The PDK used here is IHP SG13G2 with a modified .lib file: the timing, capacitance and power values were changed, while the .lef, .gds and wire RC files are unchanged. All results below are for the modified .lib, and differ from what the original PDK gives.

**src/rtl/wave_pkg.sv**
```systemverilog
// Shared types for the wave playback voice: volume code and step-period helper.
// Pure declarations; no latency or flow control involved.
package wave_pkg;

    typedef enum logic [1:0] {
        VOL_MUTE    = 2'b00,
        VOL_FULL    = 2'b01,
        VOL_HALF    = 2'b10,
        VOL_QUARTER = 2'b11
    } vol_e;

    // Step period in clk cycles: 2 * (2^freq_w - freq); freq=0 gives the longest period.
    function automatic logic [31:0] step_period(input int unsigned freq_w, input logic [31:0] freq);
        return (32'd1 << (freq_w + 1)) - (freq << 1);
    endfunction

endpackage

```
**src/rtl/wave_len_counter.sv**
```systemverilog
// Length counter: loads 2^LEN_W - len_load on load, counts down on enabled len_tick.
// Latency: expire is combinational for the tick edge that takes the count 1->0.
// Backpressure: none; ticks with the counter at 0 are ignored.
module wave_len_counter #(
    parameter int LEN_W = 8
) (
    input  logic             clk,
    input  logic             rst_n,
    input  logic             load,
    input  logic [LEN_W-1:0] len_load,
    input  logic             len_tick,
    input  logic             len_en,
    output logic             expire
);

    // One extra bit so len_load=0 holds the full 2^LEN_W count.
    logic [LEN_W:0] len_cnt;

    // A load in the same cycle wins over the tick, so no expiry is reported then.
    assign expire = !load && len_tick && len_en && (len_cnt == (LEN_W+1)'(1));

    always_ff @(posedge clk or negedge rst_n) begin
        if (!rst_n) begin
            len_cnt <= '0;
        end else if (load) begin
            len_cnt <= {1'b1, {LEN_W{1'b0}}} - {1'b0, len_load};
        end else if (len_tick && len_en && (len_cnt != '0)) begin
            len_cnt <= len_cnt - (LEN_W+1)'(1);
        end
    end

endmodule

```
**src/rtl/wave_playback_channel.sv**
```systemverilog
// Wave-table voice: steps pos through a writable sample RAM, scales sample_buf by vol.
// Latency: pos/sample_buf update on the timer-expiry edge; signal is combinational from registers.
// Backpressure: none; writes accepted every cycle. Optional dual bank via WAVE_DUAL_BANK_EN.
module wave_playback_channel
    import wave_pkg::*;
#(
    parameter int SAMPLE_W = 4,
    parameter int DEPTH    = 32,
    parameter int FREQ_W   = 11,
    parameter int LEN_W    = 8,
    localparam int AW      = $clog2(DEPTH),
`ifdef WAVE_DUAL_BANK_EN
    localparam int PW      = AW + 1
`else
    localparam int PW      = AW
`endif
) (
    input  logic                clk,
    input  logic                rst_n,
    input  logic                len_tick,
    input  logic                dac_en,
    input  logic [1:0]          vol,
    input  logic [FREQ_W-1:0]   freq,
    input  logic [LEN_W-1:0]    len_load,
    input  logic                len_en,
    input  logic                trigger,
`ifdef WAVE_DUAL_BANK_EN
    input  logic                bank_sel,
    input  logic                bank_mode,
`endif
    input  logic                wr_en,
    input  logic [PW-1:0]       wr_addr,
    input  logic [SAMPLE_W-1:0] wr_data,
    output logic [SAMPLE_W-1:0] signal,
    output logic                active,
    output logic [PW-1:0]       pos
);

    localparam int RAM_N = 2 ** PW;
    localparam int TW    = FREQ_W + 2;

    logic [SAMPLE_W-1:0] ram [RAM_N];
    logic [SAMPLE_W-1:0] sample_buf;
    logic [TW-1:0]       timer;
    logic [TW-1:0]       period;
    logic                active_q;
    logic [PW-1:0]       pos_q;
    logic [PW-1:0]       next_pos;
    logic [PW-1:0]       start_pos;
    logic                step;
    logic                len_expire;

    assign period = TW'(step_period(FREQ_W, 32'(freq)));
    assign step   = active_q && (timer == TW'(1));

`ifdef WAVE_DUAL_BANK_EN
    logic bank_mode_q;

    assign start_pos = {bank_sel, {AW{1'b0}}};
    // Single-bank mode wraps inside the bank latched at trigger; dual mode runs through both.
    assign next_pos  = bank_mode_q ? (pos_q + PW'(1))
                                   : {pos_q[PW-1], pos_q[AW-1:0] + AW'(1)};

    always_ff @(posedge clk or negedge rst_n) begin
        if (!rst_n) begin
            bank_mode_q <= 1'b0;
        end else if (trigger) begin
            bank_mode_q <= bank_mode;
        end
    end
`else
    assign start_pos = '0;
    assign next_pos  = pos_q + PW'(1);
`endif

    wave_len_counter #(
        .LEN_W(LEN_W)
    ) u_len (
        .clk      (clk),
        .rst_n    (rst_n),
        .load     (trigger),
        .len_load (len_load),
        .len_tick (len_tick),
        .len_en   (len_en),
        .expire   (len_expire)
    );

    always_ff @(posedge clk or negedge rst_n) begin
        if (!rst_n) begin
            for (int i = 0; i < RAM_N; i++) begin
                ram[i] <= '0;
            end
        end else if (wr_en) begin
            ram[wr_addr] <= wr_data;
        end
    end

    always_ff @(posedge clk or negedge rst_n) begin
        if (!rst_n) begin
            pos_q      <= '0;
            timer      <= '0;
            active_q   <= 1'b0;
            sample_buf <= '0;
        end else if (trigger) begin
            // Restart holds sample_buf; position 0 is only fetched again on wrap.
            pos_q    <= start_pos;
            timer    <= period;
            active_q <= dac_en;
        end else begin
            if (step) begin
                timer      <= period;
                pos_q      <= next_pos;
                // Write-through so a same-cycle write to the fetched address is not lost.
                sample_buf <= (wr_en && (wr_addr == next_pos)) ? wr_data : ram[next_pos];
            end else if (active_q && (timer != '0)) begin
                timer <= timer - TW'(1);
            end
            if (!dac_en || len_expire) begin
                active_q <= 1'b0;
            end
        end
    end

    always_comb begin
        signal = '0;
        if (active_q) begin
            case (vol_e'(vol))
                VOL_FULL:    signal = sample_buf;
                VOL_HALF:    signal = sample_buf >> 1;
                VOL_QUARTER: signal = sample_buf >> 2;
                default:     signal = '0;
            endcase
        end
    end

    assign active = active_q;
    assign pos    = pos_q;

endmodule

```
**config.mk**
```make
export PLATFORM = ihp-sg13g2
export DESIGN_NAME = wave_playback_channel
export DESIGN_NICKNAME = d
export VERILOG_FILES = /design/src/rtl/wave_pkg.sv /design/src/rtl/wave_len_counter.sv /design/src/rtl/wave_playback_channel.sv
export SDC_FILE = /design/constraint.sdc
export NUM_CORES = 1
export LEC_CHECK = 0
export BUFFER_PORTS_ARGS = -buffer_cell sg13g2_buf_2
export CAP_MARGIN = 20
export CORE_MARGIN = 35
export CORE_UTILIZATION = 65
export DETAILED_ROUTE_END_ITERATION = 12
export GPL_TIMING_DRIVEN = 0
export LIB_FILES = /design/modified/sg13g2_stdcell_typ_1p20V_25C.lib
export PLACE_DENSITY_LB_ADDON = 0.05
export SYNTH_ARGS = -nofsm -noshare
export SYNTH_HDL_FRONTEND = slang
export SYNTH_SLANG_ARGS = --single-unit
```
**constraint.sdc**
```tcl
create_clock -name clk -period 2.6 [get_ports clk]
set_clock_uncertainty 0.05 [all_clocks]
set_input_delay 0.39 -clock clk [delete_from_list [all_inputs] [get_ports clk]]
set_output_delay 0.39 -clock clk [all_outputs]
set_load 0.02 [all_outputs]
```
**ihp-sg13g2_excerpts/config.mk**
```make
# Some lines of ihp-sg13g2/config.mk
# A value set with ?= is a default, which the design's own settings replace.
export DONT_USE_CELLS += \
sg13g2_lgcp_1 \
sg13g2_sighold \
sg13g2_slgcp_1 \
sg13g2_dfrbp_2
export IO_PLACER_V ?= Metal2
export IO_PLACER_H ?= Metal3
export CORE_MARGIN ?= 17.5
export PLACE_DENSITY ?= 0.65
export MIN_ROUTING_LAYER    ?= Metal2
export MAX_ROUTING_LAYER    ?= Metal5
```
**ihp-sg13g2_excerpts/tech.lef**
```lef
# Some lines of ihp-sg13g2/lef/sg13g2_tech.lef
LAYER Metal2
  TYPE ROUTING ;
  DIRECTION VERTICAL ;
  PITCH 0.48 ;
  WIDTH 0.20 ;
END Metal2
LAYER Metal3
  TYPE ROUTING ;
  DIRECTION HORIZONTAL ;
  PITCH 0.42 ;
  WIDTH 0.20 ;
END Metal3
LAYER Metal4
  TYPE ROUTING ;
  DIRECTION VERTICAL ;
  PITCH 0.48 ;
  WIDTH 0.20 ;
END Metal4
LAYER Metal5
  TYPE ROUTING ;
  DIRECTION HORIZONTAL ;
  PITCH 0.42 ;
  WIDTH 0.20 ;
END Metal5
# Some lines of ihp-sg13g2/lef/sg13g2_stdcell.lef
SITE CoreSite
  CLASS CORE ;
  SIZE 0.48 BY 3.78 ;
END CoreSite
```
**ihp-sg13g2_excerpts/setRC.tcl**
```tcl
# Some lines of ihp-sg13g2/setRC.tcl
# kohm/um and pF/um, for estimates until the routed wires are extracted.
set_layer_rc -layer Metal2 -resistance 2.53519E-03 -capacitance 1.69121E-04
set_layer_rc -layer Metal3 -resistance 1.54329E-03 -capacitance 1.82832E-04
set_layer_rc -layer Metal4 -resistance 6.31424E-04 -capacitance 1.66454E-04
set_layer_rc -layer Metal5 -resistance 6.84051E-04 -capacitance 8.57431E-05
set_wire_rc -signal -resistance 2.07259E-03 -capacitance 1.73072E-04
set_wire_rc -clock -resistance 2.48603E-03 -capacitance 1.44812E-04
```
**ihp-sg13g2_excerpts/modified/cells.lib**
```liberty
/* Modified .lib (not the original IHP SG13G2 values) */
/* Excerpt of the modified library that the flow read. It holds, for a selection of cell families,
   the type with the most instances after synthesis (run 1). Some cells of the worst setup path
   after synthesis (run 1) are included. Delay tables are given for some arcs of that path, cut to
   the rows and columns near its slews and loads. Where several tables fit an arc's edges, the
   slowest sets its delay; tables that set no delay on this path are left out. The other tables are
   samples, cut to their first index points. Other cells, attributes and tables are omitted. */
/* /design/modified/sg13g2_stdcell_typ_1p20V_25C.lib (modified) */
library (sg13g2_stdcell_typ_1p20V_25C) {
  delay_model : table_lookup;
  capacitive_load_unit (1,pf);
  leakage_power_unit : "1pW";
  time_unit : "1ns";
  voltage_unit : "1V";
  input_threshold_pct_fall : 50;
  input_threshold_pct_rise : 50;
  nom_voltage : 1.2;
  output_threshold_pct_fall : 50;
  output_threshold_pct_rise : 50;
  slew_lower_threshold_pct_fall : 20;
  slew_lower_threshold_pct_rise : 20;
  slew_upper_threshold_pct_fall : 80;
  slew_upper_threshold_pct_rise : 80;
  power_lut_template (POWER_7x7ds1) {
    variable_1 : input_transition_time;
    variable_2 : total_output_net_capacitance;
  }
  lu_table_template (TIMING_DELAY_7x7ds1) {
    variable_1 : input_net_transition;
    variable_2 : total_output_net_capacitance;
  }
  power_lut_template (passive_POWER_7x1ds1) {
    variable_1 : input_transition_time;
  }
  cell (sg13g2_a21oi_1) {
    area : 9.072;
    cell_leakage_power : 75.5548;
    pin (Y) {
      direction : "output";
      function : "!((A1*A2)+B1)";
    }
    pin (A1) {
      direction : "input";
      capacitance : 0.00310434;
      rise_capacitance : 0.0030755;
      fall_capacitance : 0.00313318;
    }
    pin (A2) {
      direction : "input";
      capacitance : 0.00314097;
      rise_capacitance : 0.00318869;
      fall_capacitance : 0.00309325;
    }
    pin (B1) {
      direction : "input";
      capacitance : 0.00296464;
      rise_capacitance : 0.00303726;
      fall_capacitance : 0.00289202;
    }
  }
  cell (sg13g2_a221oi_1) {
    area : 14.5152;
    pin (Y) {
      direction : "output";
      function : "!((A1*A2)+(B1*B2)+C1)";
      timing () {
        related_pin : "C1";
        timing_sense : negative_unate;
        timing_type : combinational;
        when : "(!A1 * !A2 * B1 * !B2)";
        cell_rise (TIMING_DELAY_7x7ds1) {
          index_1 ("0.0186, 0.0966");
          index_2 ("0.001, 0.0234, 0.039");
          values ( \
            "0.0675273, 0.252952, 0.379284", \
            "0.0990491, 0.2888, 0.415684" \
          );
        }
      }
    }
    pin (A1) {
      direction : "input";
      capacitance : 0.00305555;
      rise_capacitance : 0.00302949;
      fall_capacitance : 0.00308161;
    }
    pin (A2) {
      direction : "input";
      capacitance : 0.00309254;
      rise_capacitance : 0.00314228;
      fall_capacitance : 0.00304282;
    }
    pin (B1) {
      direction : "input";
      capacitance : 0.00301227;
      rise_capacitance : 0.0030037;
      fall_capacitance : 0.00302084;
    }
    pin (B2) {
      direction : "input";
      capacitance : 0.00311121;
      rise_capacitance : 0.00317781;
      fall_capacitance : 0.00304462;
    }
    pin (C1) {
      direction : "input";
      capacitance : 0.00294158;
      rise_capacitance : 0.00302137;
      fall_capacitance : 0.00286178;
    }
  }
  cell (sg13g2_and2_1) {
    area : 9.072;
    cell_leakage_power : 90.8226;
    pin (X) {
      direction : "output";
      function : "(A*B)";
      timing () {
        related_pin : "A";
        timing_sense : positive_unate;
        timing_type : combinational;
        cell_rise (TIMING_DELAY_7x7ds1) {
          index_1 ("0.0186, 0.0966");
          index_2 ("0.001, 0.0234");
          values ( \
            "0.0623196, 0.126977", \
            "0.092578, 0.15815" \
          );
        }
      }
    }
    pin (A) {
      direction : "input";
      capacitance : 0.0032799;
      rise_capacitance : 0.00328224;
      fall_capacitance : 0.00327755;
    }
    pin (B) {
      direction : "input";
      capacitance : 0.00327159;
      rise_capacitance : 0.00334045;
      fall_capacitance : 0.00320273;
    }
  }
  cell (sg13g2_buf_1) {
    area : 7.2576;
    cell_leakage_power : 98.1821;
    pin (X) {
      direction : "output";
      function : "A";
    }
    pin (A) {
      direction : "input";
      capacitance : 0.00262553;
      rise_capacitance : 0.00265957;
      fall_capacitance : 0.0025915;
    }
  }
  cell (sg13g2_buf_16) {
    area : 45.36;
    pin (X) {
      direction : "output";
      function : "A";
      timing () {
        related_pin : "A";
        timing_sense : positive_unate;
        timing_type : combinational;
        cell_rise (TIMING_DELAY_7x7ds1) {
          index_1 ("0.0966, 0.174");
          index_2 ("0.001, 0.3744, 0.624");
          values ( \
            "0.0776963, 0.140084, 0.176578", \
            "0.0979616, 0.162023, 0.198354" \
          );
        }
      }
    }
    pin (A) {
      direction : "input";
      capacitance : 0.0197779;
      rise_capacitance : 0.0201095;
      fall_capacitance : 0.0194462;
    }
  }
  cell (sg13g2_dfrbpq_1) {
    area : 48.9888;
    cell_leakage_power : 449.254;
    pin (Q) {
      direction : "output";
      function : "IQ";
      timing () {
        related_pin : "CLK";
        timing_sense : non_unate;
        timing_type : rising_edge;
        cell_rise (TIMING_DELAY_7x7ds1) {
          index_1 ("0.0186, 0.0966, 0.174");
          index_2 ("0.0234, 0.039, 0.0648");
          values ( \
            "0.206047, 0.246331, 0.31317", \
            "0.241523, 0.281915, 0.348421", \
            "0.265283, 0.305664, 0.37216" \
          );
        }
      }
    }
    pin (CLK) {
      direction : "input";
      capacitance : 0.00293586;
      rise_capacitance : 0.00314751;
      fall_capacitance : 0.00268893;
      internal_power () {
        rise_power (passive_POWER_7x1ds1) {
          index_1 ("0.0186, 0.0966, 0.174");
          values ( \
            "0.0109363, 0.0105539, 0.01058" \
          );
        }
      }
    }
    pin (D) {
      direction : "input";
      capacitance : 0.0015048;
      rise_capacitance : 0.0014941;
      fall_capacitance : 0.0015155;
    }
    pin (RESET_B) {
      direction : "input";
      capacitance : 0.00539186;
      rise_capacitance : 0.00540239;
      fall_capacitance : 0.00538308;
    }
    ff (IQ,IQN) {
      clear : "RESET_B'";
      clocked_on : "CLK";
      next_state : "D";
    }
  }
  cell (sg13g2_inv_1) {
    area : 5.4432;
    cell_leakage_power : 30.8716;
    pin (Y) {
      direction : "output";
      function : "!(A)";
      timing () {
        related_pin : "A";
        timing_sense : negative_unate;
        timing_type : combinational;
        cell_rise (TIMING_DELAY_7x7ds1) {
          index_1 ("0.0186, 0.0966");
          index_2 ("0.001, 0.0234, 0.039");
          values ( \
            "0.0156292, 0.0645216, 0.0973841", \
            "0.0302734, 0.096808, 0.13098" \
          );
        }
      }
    }
    pin (A) {
      direction : "input";
      capacitance : 0.0041578;
      rise_capacitance : 0.00423284;
      fall_capacitance : 0.00408278;
    }
  }
  cell (sg13g2_mux2_1) {
    area : 18.144;
    cell_leakage_power : 135.486;
    pin (X) {
      direction : "output";
      function : "(!S*A0)+(S*A1)";
      timing () {
        related_pin : "A0";
        timing_sense : positive_unate;
        timing_type : combinational;
        cell_rise (TIMING_DELAY_7x7ds1) {
          index_1 ("0.0186, 0.0966");
          index_2 ("0.001, 0.0234, 0.039");
          values ( \
            "0.0575442, 0.108982, 0.141314", \
            "0.0834113, 0.135091, 0.167494" \
          );
        }
      }
      internal_power () {
        related_pin : "S";
        rise_power (POWER_7x7ds1) {
          index_1 ("0.0186, 0.0966, 0.174");
          index_2 ("0.001, 0.0234, 0.039");
          values ( \
            "0.00653527, 0.00680931, 0.00682911", \
            "0.00646951, 0.00672965, 0.00677169", \
            "0.00644705, 0.00665621, 0.00670056" \
          );
        }
      }
    }
    pin (A0) {
      direction : "input";
      capacitance : 0.00269713;
      rise_capacitance : 0.00273832;
      fall_capacitance : 0.00265594;
    }
    pin (A1) {
      direction : "input";
      capacitance : 0.00279807;
      rise_capacitance : 0.00283909;
      fall_capacitance : 0.00275705;
    }
    pin (S) {
      direction : "input";
      capacitance : 0.0048988;
      rise_capacitance : 0.00494369;
      fall_capacitance : 0.00485391;
    }
  }
  cell (sg13g2_nand2_1) {
    area : 7.2576;
    cell_leakage_power : 51.9972;
    pin (Y) {
      direction : "output";
      function : "!(A*B)";
    }
    pin (A) {
      direction : "input";
      capacitance : 0.00375171;
      rise_capacitance : 0.00380593;
      fall_capacitance : 0.00369749;
    }
    pin (B) {
      direction : "input";
      capacitance : 0.00387156;
      rise_capacitance : 0.00402484;
      fall_capacitance : 0.00371826;
    }
  }
  cell (sg13g2_nand4_1) {
    area : 10.8864;
    pin (Y) {
      direction : "output";
      function : "!(A*B*C*D)";
      timing () {
        related_pin : "C";
        timing_sense : negative_unate;
        timing_type : combinational;
        cell_fall (TIMING_DELAY_7x7ds1) {
          index_1 ("0.0186, 0.0966");
          index_2 ("0.001, 0.0234");
          values ( \
            "0.0633518, 0.205691", \
            "0.083872, 0.229682" \
          );
        }
      }
    }
    pin (A) {
      direction : "input";
      capacitance : 0.00373234;
      rise_capacitance : 0.00377321;
      fall_capacitance : 0.00369145;
    }
    pin (B) {
      direction : "input";
      capacitance : 0.00391344;
      rise_capacitance : 0.00403907;
      fall_capacitance : 0.0037878;
    }
    pin (C) {
      direction : "input";
      capacitance : 0.00393779;
      rise_capacitance : 0.00407995;
      fall_capacitance : 0.00379564;
    }
    pin (D) {
      direction : "input";
      capacitance : 0.00389914;
      rise_capacitance : 0.00405765;
      fall_capacitance : 0.00374065;
    }
  }
  cell (sg13g2_nor2_1) {
    area : 7.2576;
    cell_leakage_power : 53.9003;
    pin (Y) {
      direction : "output";
      function : "!(A+B)";
    }
    pin (A) {
      direction : "input";
      capacitance : 0.0040137;
      rise_capacitance : 0.00397608;
      fall_capacitance : 0.00405132;
    }
    pin (B) {
      direction : "input";
      capacitance : 0.00385316;
      rise_capacitance : 0.00395046;
      fall_capacitance : 0.00375585;
    }
  }
  cell (sg13g2_nor3_2) {
    area : 16.3296;
    pin (Y) {
      direction : "output";
      function : "!(A+B+C)";
      timing () {
        related_pin : "B";
        timing_sense : negative_unate;
        timing_type : combinational;
        cell_fall (TIMING_DELAY_7x7ds1) {
          index_1 ("0.0966, 0.174");
          index_2 ("0.001, 0.0468");
          values ( \
            "0.038169, 0.0906545", \
            "0.0490296, 0.116421" \
          );
        }
      }
    }
    pin (A) {
      direction : "input";
      capacitance : 0.00760279;
      rise_capacitance : 0.00751596;
      fall_capacitance : 0.00768962;
    }
    pin (B) {
      direction : "input";
      capacitance : 0.00759238;
      rise_capacitance : 0.0075902;
      fall_capacitance : 0.00759454;
    }
    pin (C) {
      direction : "input";
      capacitance : 0.00735484;
      rise_capacitance : 0.00758096;
      fall_capacitance : 0.00712871;
    }
  }
  cell (sg13g2_o21ai_1) {
    area : 9.072;
    cell_leakage_power : 111.443;
    pin (Y) {
      direction : "output";
      function : "!((A1+A2)*B1)";
      timing () {
        related_pin : "B1";
        timing_sense : negative_unate;
        timing_type : combinational;
        when : "(!A1 * A2)";
        cell_fall (TIMING_DELAY_7x7ds1) {
          index_1 ("0.0966, 0.174");
          index_2 ("0.001, 0.0234");
          values ( \
            "0.0395154, 0.126977", \
            "0.0480145, 0.152967" \
          );
        }
      }
      internal_power () {
        related_pin : "B1";
        rise_power (POWER_7x7ds1) {
          index_1 ("0.0186, 0.0966, 0.174");
          index_2 ("0.001, 0.0234");
          values ( \
            "0.00195054, 0.00254204", \
            "0.0017739, 0.00227019", \
            "0.00194467, 0.00210359" \
          );
        }
      }
    }
    pin (A1) {
      direction : "input";
      capacitance : 0.00428187;
      rise_capacitance : 0.00439951;
      fall_capacitance : 0.00416423;
    }
    pin (A2) {
      direction : "input";
      capacitance : 0.00424256;
      rise_capacitance : 0.00447998;
      fall_capacitance : 0.00400515;
    }
    pin (B1) {
      direction : "input";
      capacitance : 0.00407623;
      rise_capacitance : 0.00419052;
      fall_capacitance : 0.00396194;
    }
  }
  cell (sg13g2_or4_1) {
    area : 14.5152;
    cell_leakage_power : 88.1174;
    pin (X) {
      direction : "output";
      function : "(A+B+C+D)";
      timing () {
        related_pin : "A";
        timing_sense : positive_unate;
        timing_type : combinational;
        cell_rise (TIMING_DELAY_7x7ds1) {
          index_1 ("0.0186, 0.0966");
          index_2 ("0.001, 0.0234, 0.039");
          values ( \
            "0.063497, 0.12896, 0.170493", \
            "0.103992, 0.169311, 0.210859" \
          );
        }
      }
    }
    pin (A) {
      direction : "input";
      capacitance : 0.00375238;
      rise_capacitance : 0.00377148;
      fall_capacitance : 0.00373329;
    }
    pin (B) {
      direction : "input";
      capacitance : 0.00362087;
      rise_capacitance : 0.00367176;
      fall_capacitance : 0.00356999;
    }
    pin (C) {
      direction : "input";
      capacitance : 0.00357337;
      rise_capacitance : 0.00364729;
      fall_capacitance : 0.00349946;
    }
    pin (D) {
      direction : "input";
      capacitance : 0.00345432;
      rise_capacitance : 0.00360553;
      fall_capacitance : 0.00330311;
    }
  }
  cell (sg13g2_xnor2_1) {
    area : 14.5152;
    cell_leakage_power : 109.07;
    pin (Y) {
      direction : "output";
      function : "!(A^B)";
      timing () {
        related_pin : "B";
        timing_sense : positive_unate;
        timing_type : combinational;
        when : "A";
        cell_rise (TIMING_DELAY_7x7ds1) {
          index_1 ("0.0186, 0.0966, 0.174, 0.3294");
          index_2 ("0.001, 0.0234");
          values ( \
            "0.0857706, 0.169969", \
            "0.126417, 0.212514", \
            "0.153316, 0.240539", \
            "0.19131, 0.281679" \
          );
        }
      }
      timing () {
        related_pin : "B";
        timing_sense : non_unate;
        timing_type : combinational;
        cell_rise (TIMING_DELAY_7x7ds1) {
          index_1 ("0.0186, 0.0966, 0.174, 0.3294");
          index_2 ("0.001, 0.0234, 0.039");
          values ( \
            "0.0593964, 0.227065, 0.340494", \
            "0.0950533, 0.272441, 0.386235", \
            "0.117416, 0.315626, 0.430642", \
            "0.147682, 0.391227, 0.51686" \
          );
        }
      }
    }
    pin (A) {
      direction : "input";
      capacitance : 0.00607153;
      rise_capacitance : 0.00610738;
      fall_capacitance : 0.00603569;
    }
    pin (B) {
      direction : "input";
      capacitance : 0.00549537;
      rise_capacitance : 0.00551838;
      fall_capacitance : 0.00547237;
    }
  }
}
```
(results with the modified .lib)
==> The excerpt's cells in the synthesized netlist (run 1) <==
{ "synth_cells_by_type": {"columns": ["cell_type", "n", "area_um2"], "rows": [
  ["dfrbpq_1", 160, 7838.2],
  ["mux2_1", 158, 2866.8],
  ["nor2_1", 69, 500.8],
  ["o21ai_1", 58, 526.2],
  ["buf_1", 44, 319.3],
  ["a21oi_1", 34, 308.4],
  ["nand2_1", 23, 166.9],
  ["xnor2_1", 20, 290.3],
  ["inv_1", 13, 70.8],
  ["a221oi_1", 9, 130.6],
  ["and2_1", 9, 81.6],
  ["nand4_1", 7, 76.2],
  ["or4_1", 5, 72.6],
  ["buf_16", 1, 45.4],
  ["nor3_2", 1, 16.3],
  ["types not in the excerpt (16)", 177, 2116.4],
  ["all cells", 788, 15426.9]
]} }

==> Slew, load and delay along the worst setup path after synthesis (run 1) <==
Ideal clock, no wire load.
{ "synth_path_start": {"path_type": "flip-flop to flip-flop", "launch_clock_arrival_ns": 0.0000} }
{ "synth_path_arcs": {"columns": ["cell_type", "arc", "edge_in_out", "input_transition_ns", "load_pF", "cell_delay_ns", "out_arrival_ns"], "rows": [
  ["dfrbpq_1", "CLK->Q", "rise->rise", 0.0000, 0.0401, 0.2407, 0.2407],
  ["buf_16", "A->X", "rise->rise", 0.1581, 0.0371, 0.1000, 0.3407],
  ["nand4_1", "C->Y", "rise->fall", 0.0247, 0.0098, 0.1208, 0.4615],
  ["buf_8", "A->X", "fall->fall", 0.1147, 0.0301, 0.0967, 0.5582],
  ["xnor2_1", "B->Y", "fall->rise", 0.0250, 0.0224, 0.2231, 0.7813],
  ["xnor2_1", "B->Y", "rise->rise", 0.2675, 0.0076, 0.2024, 0.9837],
  ["nor3_2", "B->Y", "rise->fall", 0.1644, 0.0217, 0.0774, 1.0610],
  ["a221oi_1", "C1->Y", "fall->rise", 0.0524, 0.0042, 0.1079, 1.1689],
  ["o21ai_1", "B1->Y", "rise->fall", 0.1360, 0.0030, 0.0524, 1.2213],
  ["a22oi_1", "B1->Y", "fall->rise", 0.0391, 0.0015, 0.0755, 1.2968]
]} }
{ "synth_path_end": {"arrival_time_ns": 1.2968, "t_required_ns": 2.4296, "path_slack_ns": 1.1328} }

(results with the modified .lib)
==> results_dict.tcl, run 1 <==
set metrics [dict create \
    status "finished, violations left" \
    failed_checks "fanout limit" \
    drc 0 \
    tightest_slew_ps 422.3 \
    cts_setup_buffers 0 \
    min_from "freq[10]" \
    yosysUniqueCellTypes 31 \
    r2r_cells 12 \
    r2r-start "pos[1]" \
    worstPathMaxFanout 8 \
    grt-ovfl-total 0 \
    fmax_mhz 472.9 \
    hold_depth 2 \
    cts_tree "built" \
    rows 40 \
    htreeDepth 5 \
    power_density_nw_per_um2 414.3 \
    dpl.hpwl_mm 26.92 \
    core_area_um2 23220 \
    yosysWarnings 1 \
    p_leak_nw 331.0 \
    relSlewSlack_pct 83.16 \
    drv_fanout 1 \
    ctsRootBufferMaster "buf_8" \
    mostFrequentLayoutCell "dfrbpq_1" \
    numCtsBuffers 49 \
    synth_nets 825 \
    period_minus_slack_ps 2115 \
    die_x_um 224.1 \
    min_to "timer[12]" \
    wirelength_metal2_mm 17.55 \
    cp.required_ps 2750 \
    rrSetupSlack_ps 490 \
    clkLatencyLatePin_ps 320 \
    start_kind "flop" \
    routed_wl_mm 35.90 \
    drive_gt1_share_pct 10.86 \
    portBuffers 40 \
    cts_buffer_depth 3 \
    dieArea_um2 50200 \
    drt_iter0_drc 536 \
    via_per_inst 7.481 \
    final_nets 987 \
    vdd_drop_max_mv 4.019 \
    wl_metal4_mm 2.522 \
    grt.total_usage_pct 9.352 \
    ctsHoldBuffers 0 \
    tns_ps 0 \
    critical_path_class "flop to flop" \
    hold_violations 0 \
    cp.arrival_ps 2270 \
    area.growth.synth_to_final_pct 15.44 \
    wire_per_inst_um 37.87 \
    ys_ff_latch 160 \
    initial_core_util_pct 66.43 \
    period_share_pct 81.34 \
    synth_area_um2 15430 \
    drt_first_pass_iters 5 \
    grt_antenna_before_repair 0 \
    grt_pass1_vias 7212 \
    io_pins 47 \
    cts.sinks 160 \
    hold_path.class "input port to flop" \
    rsz0062_at_grt "no" \
    grt_max_degree 17 \
    yosysSeqAreaShare_pct 50.81 \
    avgSynthCellArea_um2 19.58 \
    syn_inst 788 \
    nWellTaps 0 \
    grt_pass1_wl_mm 54.12 \
    dr_wl_metal3_mm 15.80 \
    critPathCaptureType "flop" \
    ant_nets 0 \
    synthFlopType "dfrbpq_1" \
    p_total_mw 7.378 \
    cts_resized 0 \
    die_h_um 224.1 \
    num_vias 7092 \
    finalSetupViolCount 0 \
    drv_slew 0 \
    n_antenna_cell 0 \
    r2r_end "sample_buf[3]" \
    maxCapViolations 0 \
    path_clk_slew_ps 20 \
    final_cell_mix "dfrbpq_1 (160), mux2_1 (158), buf_1 (115)" \
    top_layer_used "Metal5" \
    gp_congestion 0.4935 \
]
through the flow:
step	cell area [um^2]	setup WS, ps	utilization [%]	instances	hold WS [ps]
floorplan	15430	1133	-	788	194.0
global placement	15790	298.1	67.99	828	208.3
detailed placement	16310	535.8	70.21	899	214.5
CTS	17810	526.9	76.69	948	129.1
global route	17810	378.1	76.69	948	123.6
finish	17810	485.3	76.69	948	149.9
power breakdown:
part	switching (mW)	internal, mW
clock	0.887	1.88
sequential	0.173	3.84
combinational	0.308	0.294
total	1.37	6.01
layout make-up:
class,count,area [um^2]
clock buffers,49,1504
plain buffers,57,551.6
flip-flops and latches,160,7838
multi-input cells,558,6967
inverters,13,70.76
repair buffers,111,878.2
fillers,893,5414
cells in the mapped netlist, types with 7 or more instances:
| cell | n | area share (%) |
|---|---|---|
| a22oi_1 | 26 | 1.8 |
| buf_1 | 44 | 2.1 |
| nand3_1 | 15 | 0.88 |
| xnor2_1 | 20 | 1.9 |
| nand4_1 | 7 | 0.49 |
| nor2b_1 | 39 | 2.3 |
| nand2_1 | 23 | 1.1 |
| nor2_1 | 69 | 3.2 |
| mux2_1 | 158 | 19 |
| nand2b_1 | 19 | 1.1 |
| nand3b_1 | 9 | 0.74 |
| o21ai_1 | 58 | 3.4 |
| a221oi_1 | 9 | 0.85 |
| mux4_1 | 9 | 2.2 |
| and2_1 | 9 | 0.53 |
| nor3_1 | 15 | 0.88 |
| a21oi_1 | 34 | 2.0 |
| dfrbpq_1 | 160 | 51 |
| nor4_1 | 11 | 0.78 |
| inv_1 | 13 | 0.46 |
how the worst max path moves through the flow:
stage | from | endpoint | cells after the start
floorplan | pos[2] | sample_buf[2] | 9
global placement | rst_n | ram[39] | 1
detailed placement | pos[0] | sample_buf[2] | 12
CTS | pos[0] | sample_buf[2] | 12
global route | pos[0] | sample_buf[2] | 12
finish | pos[1] | sample_buf[3] | 12
flip-flops by register name, indices dropped and copies added (netlist names):
signal	flops
ram	128
timer	13
pos	5
active	1
u_len.len_cnt	9
sample_buf	4
per-layer routing:
metal,GRT usage (%),vias to the layer above
Metal5,0,-
Metal4,0.6684,7
Metal3,14.74,349
Metal2,22.90,3455
Metal1,-,3281
worst max-delay path: stages, from the launching register on:
cell	delay, ps
dfrbpq_1	180
buf_8	70
buf_1	160
buf_1	160
buf_1	210
buf_1	160
buf_1	260
o21ai_1	100
a21oi_1	170
a21oi_1	160
a21oi_1	120
a21oi_1	100
o21ai_1	90
logic make-up (layout without fill, tap and decap cells):
kind of cell              after synthesis  in the layout  share of synthesized area (%)
and+or+nand+nor                       232            232                          13.33
AOI/OAI and AO/OA                     133            133                          8.579
DFF                                   160            160                          50.81
muxes                                 167            167                          20.81
buffers and inverters                  70            230                          4.034
xor gates and xnor gates               26             26                          2.446
Power figures use the tool's default switching activity.
==> run 2: changes to the inputs <==
CORE_UTILIZATION = 55   (was 65)
clock period = 1.7 ns   (was 2.6 ns; I/O delays follow)
(results with the modified .lib)
==> results_dict.tcl, run 2 (synthesis gave the netlist of run 1 again) <==
set metrics [dict create \
    relSlewSlack_pct 81.68 \
    n_fill_cell 1249 \
    dp.cells 901 \
    period_share_pct 93.57 \
    via_per_inst 7.328 \
    grt_pass1_wl_mm 53.46 \
    cp.required_ps 1840 \
    power_density_nw_per_um2 624.7 \
    stdcell_count 955 \
    path_clk_slew_ps 20 \
    grt-ovfl-total 0 \
    cts_buffer_depth 3 \
    drv_slew 0 \
    grt_antenna_before_repair 0 \
    grt_max_degree 17 \
    finalSetupViolCount 0 \
    p_total_mw 11.29 \
    dieArea_um2 56400 \
    pre_cts_ws_ps -425.3 \
    max_stage_delay_ps 210 \
    p_clk_share_pct 37.5 \
    fin_ws_ps 109.4 \
    start_kind "flop" \
    pwr-share-seq_pct 54.3 \
    cp.arrival_ps 1730 \
    period_minus_slack_ps 1591 \
    vdd_drop_max_mv 12.01 \
    final_cell_mix "mux2_1 (158), dfrbpq_1 (158), buf_1 (97)" \
    grt_pass1_vias 7140 \
    clkLatencyLatePin_ps 320 \
    dpl.hpwl_mm 27.22 \
    p_leak_nw 464.7 \
    io_pins 47 \
    critical_path_class "flop to flop" \
    p_int_mw 9.195 \
    register_area_um2 7842 \
    die_h_um 237.5 \
    area.growth.synth_to_final_pct 17.15 \
    rsz0062_at_grt "no" \
    critPathCaptureType "flop" \
    core_area_um2 27150 \
    wire_per_inst_um 37.68 \
    ant_nets 0 \
    die_x_um 237.5 \
    drt_iter0_drc 502 \
    tns_ps 0 \
    hold_violations 0 \
    rows 43 \
    crit_top_cell "buf_4" \
    worstPathMaxFanout 8 \
    failed_checks "fanout limit" \
    cts_tree "built" \
    portBuffers 40 \
    gp_congestion 0.5223 \
    slowest_stage "mux4_1" \
    status "finished, violations left" \
    combPwrFrac_pct 8.2 \
    hold_path.class "input port to flop" \
    routed_wl_mm 35.98 \
    maxCapViolations 0 \
    num_vias 6998 \
    wirelength_metal2_mm 17.83 \
    grt.total_usage_pct 8.442 \
    top_layer_used "Metal5" \
    drc 0 \
    final_nets 994 \
    p_sw_share_pct 18.55 \
    n_antenna_cell 0 \
    tightest_slew_ps 459.3 \
    drv_fanout 1 \
    numCtsBuffers 49 \
    drt_first_pass_iters 5 \
    dr_wl_metal3_mm 16.14 \
    htreeDepth 5 \
    wl_metal4_mm 1.841 \
    initial_core_util_pct 56.82 \
    p_sw_mw 2.094 \
    reg.largest.list "ram (128), timer (13), u_len.len_cnt (9)" \
    regMostFlops "ram" \
    nWellTaps 0 \
    ctsRootBufferMaster "buf_8" \
    path_cells "buf_8 -> buf_2 -> buf_4 -> buf_4 -> buf_8 -> buf_2 -> buf_4 -> mux4_1 -> nor3_1 -> nor3_1 -> o21ai_1 -> a22oi_1" \
    cts.sinks 160 \
    multi_input_area_um2 6989 \
    fmax_mhz 628.7 \
    largest_reg_flops 128 \
    drive_gt1_share_pct 13.82 \
]
## run 2: what timing repair did
action	4_1_cts	5_1_grt
hold buffers	1	0
setup buffers	1	3
hold endpoints to repair	1	0
resized for setup	24	25
setup endpoints to repair	13	12
pin swaps	2	6
## run 2: final timing paths
path	to	slack, ps	startpoint	depth (start not counted)
worst max-delay path	sample_buf[2]	110	pos[0]	12
worst min-delay path	timer[12]	50	freq[10]	2
worst max register to register	sample_buf[2]	110	pos[0]	12
worst min register to register	ram[105]	220	ram[105]	1
max in group asynchronous	ram[25]	780	rst_n	5
min in group asynchronous	ram[79]	320	rst_n	3
## run 2: area by class of cell
type,instances,share of cell area (%)
buffer,57,3.162
clock buffer,49,8.322
inverter,13,0.3915
multi-input combinational,558,38.67
sequential,160,43.39
timing repair buffer,118,6.064
## run 2: through the flow
step | util, % | hold slack (ps) | cell area, um^2
2_1_floorplan | - | 194.0 | 15430
3_3_place_gp | 58.16 | 213.1 | 15790
3_5_place_dp | 60.11 | 214.3 | 16320
4_1_cts | 66.03 | 30.85 | 17930
5_1_grt | 66.57 | 37.43 | 18070
6_report | 66.57 | 45.91 | 18070
## run 2: critical path, delay by kind of cell (launching register included)
family | cells | cell delay [ps]
AO/OA/AOI/OAI | 2 | 200
multiplexers | 1 | 210
flip-flops | 1 | 190
AND/OR/NAND/NOR | 2 | 120
buffers and inverters | 7 | 680
## run 2: layer usage
layer / global-route usage (%) / vias up
Metal1: - / 3292
Metal2: 20.44 / 3426
Metal3: 13.72 / 267
Metal4: 0.2484 / 13
Metal5: 0.05593 / -
## run 2: power by group through the flow
stage | Combinational (mW) | Clock (mW) | Sequential, mW
2_1_floorplan | 0.607 | 0 | 6.06
3_3_place_gp | 0.840 | 0 | 6.15
3_5_place_dp | 0.894 | 0 | 6.15
4_1_cts | 0.911 | 4.24 | 6.13
5_1_grt | 1.00 | 4.41 | 6.17
6_report | 0.920 | 4.24 | 6.13
==> run 3: changes to the inputs <==
MAX_ROUTING_LAYER = Metal4   (was unset)
(results with the modified .lib)
==> results_dict.tcl, run 3 (synthesis gave the netlist of run 1 again) <==
set metrics [dict create \
    final_core_util_pct 66.61 \
    period_share_pct 94.28 \
    min_to "timer[12]" \
    rows 43 \
    path_clk_slew_ps 20 \
    die_x_um 237.5 \
    min_from "freq[10]" \
    holdWs_ps 45.80 \
    grt_pass1_vias 7185 \
    period_minus_slack_ps 1603 \
    relSlewSlack_pct 82.12 \
    hold_depth 2 \
    rrSetupSlack_ps 100 \
    area.growth.synth_to_final_pct 17.22 \
    htreeDepth 5 \
    core_area_um2 27150 \
    initial_core_util_pct 56.82 \
    dpl.hpwl_mm 27.22 \
    ctsRootBufferMaster "buf_8" \
    post_dp_cell_area_um2 16320 \
    start_kind "flop" \
    die_h_um 237.5 \
    via_per_inst 7.299 \
    ant_nets 0 \
    grt-ovfl-total 0 \
    nWellTaps 0 \
    gp_congestion 0.6467 \
    maxCapViolations 0 \
    routed_wl_mm 36.03 \
    finalSetupViolCount 0 \
    tns_ps 0 \
    grt_pass1_wl_mm 53.58 \
    num_vias 6971 \
    grt_antenna_before_repair 0 \
    dp.cells 901 \
    grt_max_degree 17 \
    portBuffers 40 \
    r2r_end "sample_buf[3]" \
    reg.largest.list "ram (128), timer (13), u_len.len_cnt (9)" \
    cts_tree "built" \
    grt.total_usage_pct 11.70 \
    cts_buffer_depth 3 \
    dieArea_um2 56400 \
    r2r_cells 11 \
    stdcell_count 955 \
    drv_fanout 1 \
    tightest_slew_ps 448.4 \
    io_pins 47 \
    fin_ws_ps 97.28 \
    drc 0 \
    drt_iter0_drc 505 \
    pre_cts_ws_ps -425.3 \
    cp.required_ps 1860 \
    largest_reg_flops 128 \
    cp.arrival_ps 1760 \
    final_cell_mix "mux2_1 (158), dfrbpq_1 (158), buf_1 (97)" \
    status "finished, violations left" \
    vdd_drop_max_mv 11.95 \
    hold_violations 0 \
    final_cell_area_um2 18080 \
    regMostFlops "ram" \
    numCtsBuffers 49 \
    final_nets 994 \
    clkLatencyLatePin_ps 320 \
    p_leak_nw 464.2 \
    drt_first_pass_iters 5 \
    failed_checks "fanout limit" \
    cts.sinks 160 \
    r2r-start "pos[0]" \
    wire_per_inst_um 37.72 \
    drv_slew 0 \
    critical_path_class "flop to flop" \
    hold_path.class "input port to flop" \
    p_total_mw 11.29 \
    n_antenna_cell 0 \
    power_density_nw_per_um2 624.2 \
    drive_gt1_share_pct 13.93 \
    fmax_mhz 623.9 \
    critPathCaptureType "flop" \
    rsz0062_at_grt "no" \
    worstPathMaxFanout 8 \
]
run 3: cell types whose count changed in the layout (fill, tap and decap cells not counted):
cell | before | now
a21oi_1 | 32 | 31
a21oi_2 | 2 | 3
buf_4 | 7 | 8
buf_2 | 57 | 56
run 3: layout make-up:
cell class | instances | area (um^2)
timing repair buffer | 118 | 1096
inverter | 13 | 70.76
fill | 1250 | 9067
buffer | 57 | 577.0
multi-input combinational | 558 | 6995
sequential | 160 | 7842
clock buffer | 49 | 1504
run 3: timing repair:
action	4_1_cts	5_1_grt
pin swaps	2	6
endpoints found under the hold margin	1	0
endpoints found under the setup margin	13	12
setup buffers	1	3
hold buffers	1	0
resized for setup	24	27
run 3: worst max path at each step:
stage,start,endpoint,slack [ps],depth (start not counted)
4_1_cts,pos[2],sample_buf[2],-30,10
6_report,pos[0],sample_buf[3],100,11
3_3_place_gp,rst_n,ram[9],-480,1
5_1_grt,pos[0],sample_buf[3],6,11
2_1_floorplan,pos[2],sample_buf[2],230,9
3_5_place_dp,pos[0],sample_buf[2],-430,12
run 3: critical path: stages, from the launching register on:
cell and delay [ps]:
dfrbpq_1 190, buf_8 80, buf_2 80, buf_4 120, buf_2 120, buf_4 140
mux2_1 130, a221oi_1 160, a21o_1 160, nand2b_1 80, a21oi_2 110, o21ai_1 60
run 3: layer usage:
| metal | wire length, um | up-vias | global-route usage [%] |
|---|---|---|---|
| Metal1 | - | 3290 | - |
| Metal2 | 17690 | 3400 | 20.49 |
| Metal3 | 16240 | 281 | 13.77 |
| Metal4 | 2099 | 0 | 0.2794 |
| Metal5 | 0 | - | - |
run 3: power by group:
part           total (mW)  internal (mW)  switching [mW]
sequential           6.14           5.87           0.266
combinational       0.922          0.455           0.467
clock                4.23           2.87            1.36
total                11.3           9.20            2.09
